--- src/rtl/mac_array_seq_if.sv ---
// Command/buffer/array control bundle between the host-side environment and the
// mac-array sequencer. The master side drives commands and buffer readiness; the
// slave side is the sequencer itself.
interface mac_array_seq_if #(
    parameter int unsigned N   = 4,
    parameter int unsigned K_W = 8
);
    localparam int unsigned RW = $clog2(N);

    logic           start;
    logic [K_W-1:0] k_len;
    logic           abort;
    logic           buf_rdy;
    logic           buf_rd_en;
    logic [K_W-1:0] buf_rd_addr;
    logic [N-1:0]   lane_valid;
    logic [N-1:0]   lane_init;
    logic           cap_en;
    logic [RW-1:0]  cap_row;
    logic           busy;
    logic           done;
    logic           err;

    // Host / datapath side
    modport master (
        output start, k_len, abort, buf_rdy,
        input  buf_rd_en, buf_rd_addr, lane_valid, lane_init, cap_en, cap_row,
               busy, done, err
    );

    // Sequencer side
    modport slave (
        input  start, k_len, abort, buf_rdy,
        output buf_rd_en, buf_rd_addr, lane_valid, lane_init, cap_en, cap_row,
               busy, done, err
    );
endinterface

--- src/rtl/mac_array_seq.sv ---
// Sequencer for an N x N systolic mac grid: issues K operand reads, builds the
// skewed valid/init wavefront, waits for it to flush, then steps row capture.
module mac_array_seq #(
    parameter int unsigned N   = 4,
    parameter int unsigned K_W = 8
) (
    input logic           clk,
    input logic           rst,
    mac_array_seq_if.slave ctrl_io
);
    localparam int unsigned RW = $clog2(N);
    // Shared counter covers both the 2N-cycle flush and the N-cycle drain.
    localparam int unsigned CW = $clog2(2 * N);

    typedef enum logic [2:0] {StIdle, StLoad, StFlush, StDrain, StDone} state_e;

    state_e         state_q, state_d;
    logic [K_W-1:0] addr_q, addr_d;
    logic [K_W-1:0] k_q, k_d;
    logic [CW-1:0]  cnt_q, cnt_d;
    logic [N-1:0]   valid_q, init_q;
    logic           err_q, err_d;
    logic           rd_en;
    logic           clr_skew;
    logic           cap_en;
    logic           done;

    // Next-state, counters and decoded control outputs.
    always_comb begin
        state_d  = state_q;
        addr_d   = addr_q;
        k_d      = k_q;
        cnt_d    = cnt_q;
        err_d    = 1'b0;
        rd_en    = 1'b0;
        clr_skew = 1'b0;
        cap_en   = 1'b0;
        done     = 1'b0;
        case (state_q)
            StIdle: begin
                if (ctrl_io.start) begin
                    if (ctrl_io.k_len != '0) begin
                        k_d     = ctrl_io.k_len;
                        addr_d  = '0;
                        state_d = StLoad;
                    end else begin
                        err_d = 1'b1;
                    end
                end
            end
            StLoad: begin
                rd_en = ctrl_io.buf_rdy;
                if (ctrl_io.abort) begin
                    state_d  = StIdle;
                    clr_skew = 1'b1;
                end else if (rd_en) begin
                    // Compare before incrementing so K = 2^K_W - 1 never wraps.
                    if (addr_q == k_q - K_W'(1)) begin
                        state_d = StFlush;
                        cnt_d   = '0;
                    end else begin
                        addr_d = addr_q + K_W'(1);
                    end
                end
            end
            StFlush: begin
                if (ctrl_io.abort) begin
                    state_d  = StIdle;
                    clr_skew = 1'b1;
                end else if (cnt_q == CW'(2 * N - 1)) begin
                    state_d = StDrain;
                    cnt_d   = '0;
                end else begin
                    cnt_d = cnt_q + CW'(1);
                end
            end
            StDrain: begin
                cap_en = 1'b1;
                if (ctrl_io.abort) begin
                    state_d  = StIdle;
                    clr_skew = 1'b1;
                end else if (cnt_q == CW'(N - 1)) begin
                    state_d = StDone;
                end else begin
                    cnt_d = cnt_q + CW'(1);
                end
            end
            StDone: begin
                done    = 1'b1;
                state_d = StIdle;
            end
            default: state_d = StIdle;
        endcase
    end

    // FSM, address, depth and counter registers.
    always_ff @(posedge clk or posedge rst) begin
        if (rst) begin
            state_q <= StIdle;
            addr_q  <= '0;
            k_q     <= '0;
            cnt_q   <= '0;
            err_q   <= 1'b0;
        end else begin
            state_q <= state_d;
            addr_q  <= addr_d;
            k_q     <= k_d;
            cnt_q   <= cnt_d;
            err_q   <= err_d;
        end
    end

    // Skew wavefront: lane 0 is the read strobe delayed by the buffer latency,
    // each further lane adds one cycle. Zeros shift in whenever no read issues.
    always_ff @(posedge clk or posedge rst) begin
        if (rst) begin
            valid_q <= '0;
            init_q  <= '0;
        end else if (clr_skew) begin
            valid_q <= '0;
            init_q  <= '0;
        end else begin
            valid_q <= {valid_q[N-2:0], rd_en};
            init_q  <= {init_q[N-2:0], rd_en && (addr_q == '0)};
        end
    end

    assign ctrl_io.buf_rd_en   = rd_en;
    assign ctrl_io.buf_rd_addr = addr_q;
    assign ctrl_io.lane_valid  = valid_q;
    assign ctrl_io.lane_init   = init_q;
    assign ctrl_io.cap_en      = cap_en;
    assign ctrl_io.cap_row     = cnt_q[RW-1:0];
    assign ctrl_io.busy        = (state_q != StIdle);
    assign ctrl_io.done        = done;
    assign ctrl_io.err         = err_q;
endmodule

--- src/flat_wrapper.sv ---
// flat-port wrapper written by rule: the top's interface ports become plain ports
module mac_array_seq_flat 
#(
    parameter int unsigned N   = 4,
    parameter int unsigned K_W = 8
)
  (clk, rst, ctrl_io_start, ctrl_io_k_len, ctrl_io_abort, ctrl_io_buf_rdy, ctrl_io_buf_rd_en, ctrl_io_buf_rd_addr, ctrl_io_lane_valid, ctrl_io_lane_init, ctrl_io_cap_en, ctrl_io_cap_row, ctrl_io_busy, ctrl_io_done, ctrl_io_err);
  mac_array_seq_if #(.N(N), .K_W(K_W)) ctrl_io_i ();
  input logic clk;
  input logic rst;
  input wire logic [$bits(ctrl_io_i.start)-1:0] ctrl_io_start;
  input wire logic [$bits(ctrl_io_i.k_len)-1:0] ctrl_io_k_len;
  input wire logic [$bits(ctrl_io_i.abort)-1:0] ctrl_io_abort;
  input wire logic [$bits(ctrl_io_i.buf_rdy)-1:0] ctrl_io_buf_rdy;
  output wire logic [$bits(ctrl_io_i.buf_rd_en)-1:0] ctrl_io_buf_rd_en;
  output wire logic [$bits(ctrl_io_i.buf_rd_addr)-1:0] ctrl_io_buf_rd_addr;
  output wire logic [$bits(ctrl_io_i.lane_valid)-1:0] ctrl_io_lane_valid;
  output wire logic [$bits(ctrl_io_i.lane_init)-1:0] ctrl_io_lane_init;
  output wire logic [$bits(ctrl_io_i.cap_en)-1:0] ctrl_io_cap_en;
  output wire logic [$bits(ctrl_io_i.cap_row)-1:0] ctrl_io_cap_row;
  output wire logic [$bits(ctrl_io_i.busy)-1:0] ctrl_io_busy;
  output wire logic [$bits(ctrl_io_i.done)-1:0] ctrl_io_done;
  output wire logic [$bits(ctrl_io_i.err)-1:0] ctrl_io_err;
  assign ctrl_io_i.start = ctrl_io_start;
  assign ctrl_io_i.k_len = ctrl_io_k_len;
  assign ctrl_io_i.abort = ctrl_io_abort;
  assign ctrl_io_i.buf_rdy = ctrl_io_buf_rdy;
  assign ctrl_io_buf_rd_en = ctrl_io_i.buf_rd_en;
  assign ctrl_io_buf_rd_addr = ctrl_io_i.buf_rd_addr;
  assign ctrl_io_lane_valid = ctrl_io_i.lane_valid;
  assign ctrl_io_lane_init = ctrl_io_i.lane_init;
  assign ctrl_io_cap_en = ctrl_io_i.cap_en;
  assign ctrl_io_cap_row = ctrl_io_i.cap_row;
  assign ctrl_io_busy = ctrl_io_i.busy;
  assign ctrl_io_done = ctrl_io_i.done;
  assign ctrl_io_err = ctrl_io_i.err;
  mac_array_seq #(.N(N), .K_W(K_W)) u_core (.clk(clk), .rst(rst), .ctrl_io(ctrl_io_i));
endmodule
--- config.mk ---
export PLATFORM = asap7
export DESIGN_NAME = mac_array_seq_flat
export DESIGN_NICKNAME = d
export VERILOG_FILES = /design/src/rtl/mac_array_seq_if.sv /design/src/rtl/mac_array_seq.sv /design/src/flat_wrapper.sv
export SDC_FILE = /design/constraint.sdc
export NUM_CORES = 1
export LEC_CHECK = 0
export BUFFER_PORTS_ARGS = -buffer_cell BUFx2_ASAP7_75t_R
export CORE_ASPECT_RATIO = 2
export CORE_MARGIN = 1
export CORE_UTILIZATION = 51
export CORNER = WC
export DETAILED_ROUTE_END_ITERATION = 16
export PLACE_DENSITY = 0.85
export SETUP_SLACK_MARGIN = 5.0
export SKIP_LAST_GASP = 1
export SYNTH_ARGS = -nofsm -noshare
export SYNTH_HDL_FRONTEND = slang
export SYNTH_SLANG_ARGS = --single-unit
--- constraint.sdc ---
# times in ps, capacitances in fF
create_clock -name clk -period 500 [get_ports clk]
set_input_delay 0 -clock clk [delete_from_list [all_inputs] [get_ports clk]]
set_output_delay 0 -clock clk [all_outputs]
set_load 10 [all_outputs]
==> results of run 1 <==
[logic make-up (layout without fill, tap and decap cells)]
family / count (synthesis) / after routing / share of synthesized area, %
and+or+nand+nor: 85 / 85 / 29.2
AOI/OAI and AO/OA: 45 / 45 / 16.6
buffers and inverters: 43 / 119 / 7.95
DFF: 31 / 31 / 41.4
xor gates and xnor gates: 8 / 8 / 4.67
other: 1 / 31 / 0.154
[synthesized netlist by cell type (all sizes together)]
cell type,n
AND2,14
AO32,3
OA211,8
NAND2,15
NOR3,2
AND4,7
AO21,18
BUF,11
AO211,1
OAI21,2
OA21,13
NOR2,12
TIEHI,1
INV,32
AND5,5
OR5,2
XNOR2,4
XOR2,4
DFFASRHQN,31
OR2,2
NAND3,1
OR4,3
AND3,15
OR3,7
[layout make-up]
| class | count | area, sq um |
|---|---|---|
| Timing Repair Buffer | 79 | 5.79 |
| Multi-Input combinational cell | 138 | 14.4 |
| Tie cell | 31 | 1.36 |
| Clock buffer | 7 | 0.744 |
| Inverter | 32 | 1.44 |
| Fill cell | 293 | 16.0 |
| Clock inverter | 1 | 0.0729 |
| Sequential cell | 31 | 11.8 |
| Tap cell | 76 | 2.22 |
[where the power goes]
group | leakage, nW | switching (mW) | total (mW) | internal (mW)
clock network | 13.3 | 0.0204 | 0.0408 | 0.0204
registers | 66.6 | 0.0197 | 0.0942 | 0.0744
logic | 311 | 0.118 | 0.203 | 0.0853
[per-layer routing]
metal | GRT usage [%] | up-vias | part of all wire (%)
M7 | 0 | - | 0
M6 | 0 | 0 | 0
M5 | 3.39 | 0 | 3.8
M4 | 3.28 | 24 | 8.7
M3 | 19.4 | 121 | 59
M2 | 13.1 | 1234 | 29
M1 | - | 896 | -
[final timing paths]
kind	start	to	slack, ps
setup / recovery	u_core.k_q[4]	u_core.ctrl_io.buf_rd_addr[5]	15
hold / removal	ctrl_io_k_len[6]	u_core.k_q[6]	6
setup reg to reg	u_core.k_q[4]	u_core.ctrl_io.buf_rd_addr[5]	15
hold reg to reg	u_core.ctrl_io.lane_init[0]	u_core.ctrl_io.lane_init[1]	83
max in group asynchronous	rst	u_core.k_q[6]	427
min in group asynchronous	rst	u_core.cnt_q[1]	14
[per-stage QoR]
step / area (sq um) / hold slack, ps / setup WS (ps) / util [%] / power [mW]
after floorplan: 29.7 / 14.8 / 6.39 / - / 0.258
after global placement: 34.6 / 41.7 / 15.5 / 64.4 / 0.286
after detailed placement: 34.6 / 42.3 / 7.77 / 64.4 / 0.288
after CTS: 37.4 / 0.752 / 15.3 / 69.5 / 0.335
after global routing: 37.7 / 0.0731 / 5.23 / 70.2 / 0.349
final: 37.7 / 6.11 / 14.6 / 70.2 / 0.338
[sequential cells by signal (all words and copies together) (netlist names)]
register                    count
u_core.cnt_q                    3
u_core.ctrl_io.buf_rd_addr      8
u_core.ctrl_io.err              1
u_core.ctrl_io.lane_init        4
u_core.ctrl_io.lane_valid       4
u_core.k_q                      8
u_core.state_q                  3
[worst max-delay path, cell delays in order (launching register included)]
cell,delay [ps]
DFFASRHQNx1,117
AND5x2,69
AND3x4,47
XNOR2x1,30
OA211x2,65
NAND2x1,38
AND5x1,67
AO21x2,26
[what timing repair did]
action / 4_1_cts / 5_1_grt
resized for setup: 0 / 0
setup buffers: 2 / 2
hold buffers: 24 / 3
endpoints found under the setup margin: 2 / 2
endpoints found under the hold margin: 43 / 3
==> qor.txt, run 1 <==
H-Tree Depth -> 2
number of DRC markers in iteration 0 -> 80
Final ANT Viol Nets -> 0
maxcap violations -> 0
fin nets -> 331
worst hold stages -> 4
M3 WL -> 342 um
most common cell after layout, fill and taps aside -> BUFx2
CTS Root Cell -> BUFx2
global-route usage over all layers -> 8.19%
Req. time, crit path -> 553 ps
TritonCTS clock tree -> done
CTS clk-pin slew, worst paths -> 43 ps
TritonCTS Buffers -> 5
Syn-to-layout area delta -> 32.8%
Die Wd -> 7.28 um
Leakage -> 391 nW
Detailed Route WL -> 583 um
Startpoint Class -> flop
IO buf count -> 35
placed insts -> 356
first-pass detailed-route iteration total -> 2
Synth area leaders -> DFFASRHQNx1 41%, INVx1 4.8%, OA21x2 4.7%
Crit Path Max Fanout -> 5
Fin Setup TNS -> 0 ps
die height -> 12.6 um
Worst slew margin -> 34.7%
VDD IR max -> 5.48 mV
syn avg cell area -> 0.133 sq um
share of cells above drive strength 1 -> 43.9%
Final period util -> 97.1%
Tmin final -> 485 ps
Power Dens Cells -> 8960 nW/um^2
Distinct cells, synth -> 31
global-route wire length before repair -> 955 um
# DRC -> 0
sequential fraction of the synthesis area -> 41.4%
measured slew at the worst slew-check pin -> 209 ps
via count -> 2275
number of synthesized register bits -> 31
pin count of the biggest net entering global routing -> 32
top cell type's share of synthesized area -> 41.4%
cell row count -> 38
Initial Utilization -> 52.9%
Finish-stage setup viols -> 0
wl on M2 -> 167 um
hpwl dp -> 438 um
Max Freq -> 2060 MHz
WS Path Type -> reg2reg
# IOs -> 36
unrepaired setup endpoints after global routing -> no
GRT overflow -> 0
worst hold path class -> in2reg
YS warnings -> 1
vias in the first global route -> 2193
status -> completed
Reg2Reg Depth -> 7
Syn Inst Count -> 213
clk_skew -> 8.66 ps
M4 wire len -> 51 um
Diodes inserted -> 0
most frequent cells in the layout -> 82 x BUFx2, 31 x DFFASRHQNx1, 31 x TIEHIx1
fin. max-slew vios -> 0
post-synth top area cell -> DFFASRHQNx1
Core ar. -> 53.7 sq um
CTS Sinks -> 31
gp weighted congestion -> 0.518
final hold violations -> 0
Worst setup EP type -> flop
mapped cell area -> 28.4 sq um
Finished Layout Cells -> 395
die area -> 91.4 sq um
via/cell ratio -> 5.76
CP arrival -> 539 ps
drt wl/cell -> 1.48 um
worst skew pair latency -> 80 ps
CTS Buffer Depth -> 2
No activity file was read; power rests on OpenSTA's default activity.
==> run 2: changes to the inputs <==
--- a/config.mk
+++ b/config.mk
@@ -5,7 +5,7 @@
 export SDC_FILE = /design/constraint.sdc
 export NUM_CORES = 1
 export LEC_CHECK = 0
-export BUFFER_PORTS_ARGS = -buffer_cell BUFx2_ASAP7_75t_R
+export BUFFER_PORTS_ARGS = -buffer_cell BUFx3_ASAP7_75t_R
 export CORE_ASPECT_RATIO = 2
 export CORE_MARGIN = 1
 export CORE_UTILIZATION = 51
==> qor.txt, run 2 (synthesized netlist as in run 1, its figures left out) <==
die area -> 91.4 sq um (unchanged)
measured slew at the worst slew-check pin -> 204 ps (was 209 ps)
most frequent cells in the layout -> 52 x BUFx2, 36 x BUFx3, 31 x DFFASRHQNx1, 31 x TIEHIx1, 30 x INVx1 (was 82 x BUFx2, 31 x DFFASRHQNx1, 31 x TIEHIx1)
footprint of the multi-input gates -> 14.4 sq um (about the same)
NetSw -> 0.159 mW (was 0.158 mW)
cell family with most CP delay -> simple AND/OR/NAND/NOR gates (unchanged)
IO buf count -> 35 (unchanged)
Final ANT Viol Nets -> 0 (unchanged)
final hold violations -> 0 (unchanged)
cell breakdown of the critical path -> BUFx3 -> AND5x2 -> BUFx2 -> AND4x1 -> AO211x2 -> AND4x2 -> AO21x2 -> AND3x1 (was AND5x2 -> AND3x4 -> XNOR2x1 -> OA211x2 -> NAND2x1 -> AND5x1 -> AO21x2)
Worst setup EP type -> flop (unchanged)
fin. max-slew vios -> 0 (unchanged)
CTS Buffer Depth -> 2 (unchanged)
Clock power frac -> 11.7% (was 12.1%)
drt wl/cell -> 1.48 um (about the same)
first-pass detailed-route iteration total -> 4 (was 2)
Tmin final -> 493 ps (was 485 ps)
maxcap violations -> 0 (unchanged)
vias in the first global route -> 2230 (was 2193)
Finish-stage setup viols -> 0 (unchanged)
Leakage -> 422 nW (was 391 nW)
WS Path Type -> reg2reg (unchanged)
global-route usage over all layers -> 8.15% (was 8.19%)
Detailed Route WL -> 590 um (was 583 um)
Diodes inserted -> 0 (unchanged)
buffers plus inverters on the worst setup path -> 2 (was 0)
die height -> 12.6 um (unchanged)
Seq. cell area -> 11.8 sq um (unchanged)
TritonCTS clock tree -> done (unchanged)
cell row count -> 38 (unchanged)
# IOs -> 36 (unchanged)
crit-path max cell delay -> 96 ps (was 117 ps)
share of cells above drive strength 1 -> 44.9% (was 43.9%)
VDD IR max -> 5.12 mV (was 5.48 mV)
H-Tree Depth -> 2 (unchanged)
TritonCTS Buffers -> 5 (unchanged)
CTS Root Cell -> BUFx2 (unchanged)
Sw Share -> 45.9% (was 46.6%)
via count -> 2317 (was 2275)
Req. time, crit path -> 552 ps (was 553 ps)
fillcell total -> 266 (was 293)
Syn-to-layout area delta -> 35.8% (was 32.8%)
Pint -> 0.187 mW (was 0.180 mW)
Startpoint Class -> flop (unchanged)
Final period util -> 98.7% (was 97.1%)
placed insts -> 355 (was 356)
Crit Path Max Fanout -> 7 (was 5)
gp weighted congestion -> 0.525 (was 0.518)
Finished Layout Cells -> 399 (was 395)
Critical-path top delay cell -> DFFASRHQNx1 (unchanged)
Core ar. -> 53.7 sq um (unchanged)
CP arrival -> 545 ps (was 539 ps)
status -> completed (unchanged)
worst skew pair latency -> 77 ps (was 80 ps)
CTS clk-pin slew, worst paths -> 48 ps (was 43 ps)
share of power burned in registers -> 27.5% (was 27.8%)
clk_skew -> 7.18 ps (was 8.66 ps)
Max Freq -> 2030 MHz (was 2060 MHz)
Final Util -> 71.8% (was 70.2%)
hpwl dp -> 450 um (was 438 um)
Initial Utilization -> 52.9% (unchanged)
most common cell after layout, fill and taps aside -> BUFx2 (unchanged)
via/cell ratio -> 5.81 (was 5.76)
CTS Sinks -> 31 (unchanged)
number of DRC markers in iteration 0 -> 64 (was 80)
Worst slew margin -> 36.3% (was 34.7%)
Gate power share -> 60.8% (was 60.1%)
global-route wire length before repair -> 964 um (was 955 um)
Power Dens Cells -> 9000 nW/um^2 (was 8960 nW/um^2)
# DRC -> 0 (unchanged)
GRT overflow -> 0 (unchanged)
fin nets -> 335 (was 331)
Die Wd -> 7.28 um (unchanged)
pin count of the biggest net entering global routing -> 32 (unchanged)
unrepaired setup endpoints after global routing -> yes (was no)
worst hold path class -> in2reg (unchanged)
==> run 2: cell types whose count changed in the layout (fill, tap and decap cells not counted) <==
cell,before,now
NAND2x1,15,14
NAND2x2,0,1
BUFx2,82,52
BUFx3,2,36
==> run 2: final cells by class <==
class                           instances  share of cell area (%)
Sequential cell                        31                    30.5
Multi-Input combinational cell        138                    37.4
Tie cell                               31                    3.51
Clock buffer                            7                    1.93
Clock inverter                          1                   0.189
Timing Repair Buffer                   83                    17.0
Tap cell                               76                    5.74
Inverter                               32                    3.74
==> run 2: final timing paths <==
check | slack [ps] | depth (start not counted) | startpoint | end
max reg2reg | 7 | 8 | u_core.k_q[2] | u_core.state_q[2]
max in group asynchronous | 431 | 4 | rst | u_core.ctrl_io.buf_rd_addr[5]
min reg2reg | 80 | 1 | u_core.ctrl_io.lane_init[0] | u_core.ctrl_io.lane_init[1]
min | 1 | 5 | ctrl_io_abort | u_core.state_q[2]
min in group asynchronous | 14 | 4 | rst | u_core.state_q[1]
max | 7 | 8 | u_core.k_q[2] | u_core.state_q[2]
==> run 2: what timing repair did <==
item,4_1_cts,5_1_grt
pin swaps,1,2
endpoints found under the hold margin,49,2
hold buffers,28,2
setup buffers,4,2
resized for setup,0,1
endpoints found under the setup margin,2,3
==> run 2: tightest hold or removal path, stage by stage <==
cell and delay [ps]:
BUFx2 19, BUFx3 25, BUFx2 26, INVx1 15, AND3x1 25
==> run 2: metal layers <==
metal / track usage [%] / wire, um / up-vias
M1: - / - / 902
M2: 14.2 / 170 / 1256
M3: 19.2 / 352 / 130
M4: 2.81 / 47 / 29
M5: 2.74 / 20 / 0
M6: 0 / 0 / 0
M7: 0 / 0 / -
==> run 2: per-stage QoR <==
stage | hold WS (ps) | cell area [sq um] | TNS, ps | power, mW | setup WS [ps]
3_5_place_dp | 39.7 | 35.1 | 0 | 0.292 | 10.3
2_1_floorplan | 14.8 | 29.7 | 0 | 0.258 | 6.39
3_3_place_gp | 39.3 | 35.1 | 0 | 0.291 | 15.1
5_1_grt | 2.47 | 38.6 | -0.738 | 0.358 | -0.738
4_1_cts | 0.265 | 38.2 | 0 | 0.345 | 7.30
6_report | 1.18 | 38.6 | 0 | 0.347 | 6.60
==> run 2: power by group through the flow <==
stage	logic (mW)	registers [mW]	clock network (mW)
2_1_floorplan	0.162	0.0955	0
3_3_place_gp	0.192	0.0984	0
3_5_place_dp	0.194	0.0987	0
4_1_cts	0.208	0.0954	0.0408
5_1_grt	0.218	0.0970	0.0423
6_report	0.211	0.0955	0.0405
==> run 3: changes to the inputs <==
--- a/config.mk
+++ b/config.mk
@@ -10,6 +10,8 @@
 export CORE_MARGIN = 1
 export CORE_UTILIZATION = 51
 export CORNER = WC
+export CTS_BUF_LIST = BUFx16f_ASAP7_75t_R
+export CTS_CLUSTER_DIAMETER = 30
 export DETAILED_ROUTE_END_ITERATION = 16
 export PLACE_DENSITY = 0.85
 export SETUP_SLACK_MARGIN = 5.0
==> qor.txt, run 3 (synthesized netlist as in run 1, its figures left out) <==
TritonCTS clock tree -> done (unchanged)
H-Tree Depth -> 2 (unchanged)
Power Dens Cells -> 9930 nW/um^2 (was 9000 nW/um^2)
Fin Hold WS -> 7.03 ps (was 1.18 ps)
Final period util -> 97.2% (was 98.7%)
global-route usage over all layers -> 7.99% (was 8.15%)
cell row count -> 38 (unchanged)
M3 WL -> 331 um (was 352 um)
worst hold path class -> in2reg (unchanged)
Syn-to-layout area delta -> 33.1% (was 35.8%)
GRT overflow -> 0 (unchanged)
# IOs -> 36 (unchanged)
fin nets -> 311 (was 335)
Diodes inserted -> 0 (unchanged)
CTS Root Cell -> BUFx16f (was BUFx2)
Die Wd -> 7.28 um (unchanged)
Core ar. -> 53.7 sq um (unchanged)
status -> completed (unchanged)
IO buf count -> 35 (unchanged)
die area -> 91.4 sq um (unchanged)
vias in the first global route -> 2118 (was 2230)
PnR worst setup slack -> 14.1 ps (was 6.60 ps)
fillcell total -> 291 (was 266)
Finish-stage setup viols -> 0 (unchanged)
Detailed Route WL -> 555 um (was 590 um)
Final ANT Viol Nets -> 0 (unchanged)
VDD IR max -> 8.08 mV (was 5.12 mV)
fin. max-slew vios -> 0 (unchanged)
drt wl/cell -> 1.48 um (about the same)
Tmin final -> 486 ps (was 493 ps)
maxcap violations -> 0 (unchanged)
CTS clk-pin slew, worst paths -> 14 ps (was 48 ps)
Leakage -> 427 nW (was 422 nW)
pin count of the biggest net entering global routing -> 32 (unchanged)
Worst setup EP type -> flop (unchanged)
Initial Utilization -> 52.9% (unchanged)
Worst slew margin -> 37.3% (was 36.3%)
worst skew pair latency -> 55 ps (was 77 ps)
unrepaired setup endpoints after global routing -> yes (unchanged)
global-route wire length before repair -> 936 um (was 964 um)
Startpoint Class -> flop (unchanged)
first-pass detailed-route iteration total -> 4 (unchanged)
WS Path Type -> reg2reg (unchanged)
Fin Setup TNS -> 0 ps (unchanged)
most common cell after layout, fill and taps aside -> BUFx3 (was BUFx2)
gp weighted congestion -> 0.525 (unchanged)
wl on M2 -> 162 um (was 170 um)
hpwl dp -> 450 um (unchanged)
via/cell ratio -> 5.72 (was 5.81)
most frequent cells in the layout -> 36 x BUFx3, 31 x DFFASRHQNx1, 31 x TIEHIx1 (was 52 x BUFx2, 36 x BUFx3, 31 x DFFASRHQNx1, 31 x TIEHIx1, 30 x INVx1)
footprint of the multi-input gates -> 14.4 sq um (about the same)
Reg2Reg Depth -> 7 (was 8)
Seq. cell area -> 11.8 sq um (unchanged)
TritonCTS Buffers -> 5 (unchanged)
CP arrival -> 509 ps (was 545 ps)
CTS Buffer Depth -> 2 (unchanged)
Max Freq -> 2060 MHz (was 2030 MHz)
M4 wire len -> 40 um (was 47 um)
via count -> 2145 (was 2317)
Req. time, crit path -> 523 ps (was 552 ps)
number of DRC markers in iteration 0 -> 39 (was 64)
share of cells above drive strength 1 -> 40.1% (was 44.9%)
worst hold stages -> 3 (was 5)
measured slew at the worst slew-check pin -> 201 ps (was 204 ps)
die height -> 12.6 um (unchanged)
CTS Sinks -> 31 (unchanged)
final hold violations -> 0 (unchanged)
# DRC -> 0 (unchanged)
pre-CTS setup slack -> 10.3 ps (unchanged)
clk_skew -> 2.74 ps (was 7.18 ps)
Crit Path Max Fanout -> 5 (was 7)
-- run 3: layout make-up --
type | instances | share of cell area [%]
Tap cell | 76 | 5.86
Timing Repair Buffer | 59 | 13.0
Tie cell | 31 | 3.59
Clock inverter | 3 | 0.501
Sequential cell | 31 | 31.1
Inverter | 32 | 3.82
Clock buffer | 5 | 4.24
Multi-Input combinational cell | 138 | 38.0
-- run 3: layer usage --
metal	vias to the layer above	global-route usage, %	share of wire [%]
M2	1168	13.9	29
M1	854	-	-
M3	101	18.6	60
M6	0	0	0
M7	-	0	0
M4	22	2.91	7.2
M5	0	2.87	3.8
-- run 3: final timing paths --
path	start	end	slack, ps
setup / recovery	u_core.k_q[1]	u_core.ctrl_io.buf_rd_addr[5]	14
min in group asynchronous	rst	u_core.state_q[2]	23
max in group asynchronous	rst	u_core.ctrl_io.buf_rd_addr[6]	436
hold reg to reg	u_core.ctrl_io.lane_init[0]	u_core.ctrl_io.lane_init[1]	86
hold / removal	ctrl_io_k_len[6]	u_core.k_q[6]	7
setup reg to reg	u_core.k_q[1]	u_core.ctrl_io.buf_rd_addr[5]	14
-- run 3: what timing repair did --
item                                    4_1_cts  5_1_grt
hold buffers                                 10        0
resized for setup                             0        0
endpoints found under the setup margin        0        3
setup buffers                                 0        2
endpoints found under the hold margin        28        0
-- run 3: where the power goes --
| group | total [mW] | internal [mW] | switching [mW] |
|---|---|---|---|
| Combinational | 0.199 | 0.0843 | 0.114 |
| Sequential | 0.0962 | 0.0753 | 0.0208 |
| Clock | 0.0808 | 0.0552 | 0.0256 |
| Total | 0.376 | 0.215 | 0.160 |
-- run 3: worst max-delay path, cell delays in order, from the launching register on --
cell and delay, ps:
DFFASRHQNx1 121, AND5x2 61, AND3x4 46, XNOR2x1 30, OA211x2 65, NAND2x1 36
AND5x1 66, AO21x2 26
-- run 3: through the flow --
| stage | area, sq um | total power [mW] | instances | utilization (%) |
|---|---|---|---|---|
| 2_1_floorplan | 29.7 | 0.258 | 243 | - |
| 3_3_place_gp | 35.1 | 0.291 | 355 | 65.2 |
| 3_5_place_dp | 35.1 | 0.292 | 355 | 65.2 |
| 6_report | 37.8 | 0.376 | 375 | 70.4 |
| 4_1_cts | 37.6 | 0.375 | 373 | 69.9 |
| 5_1_grt | 37.8 | 0.388 | 375 | 70.4 |
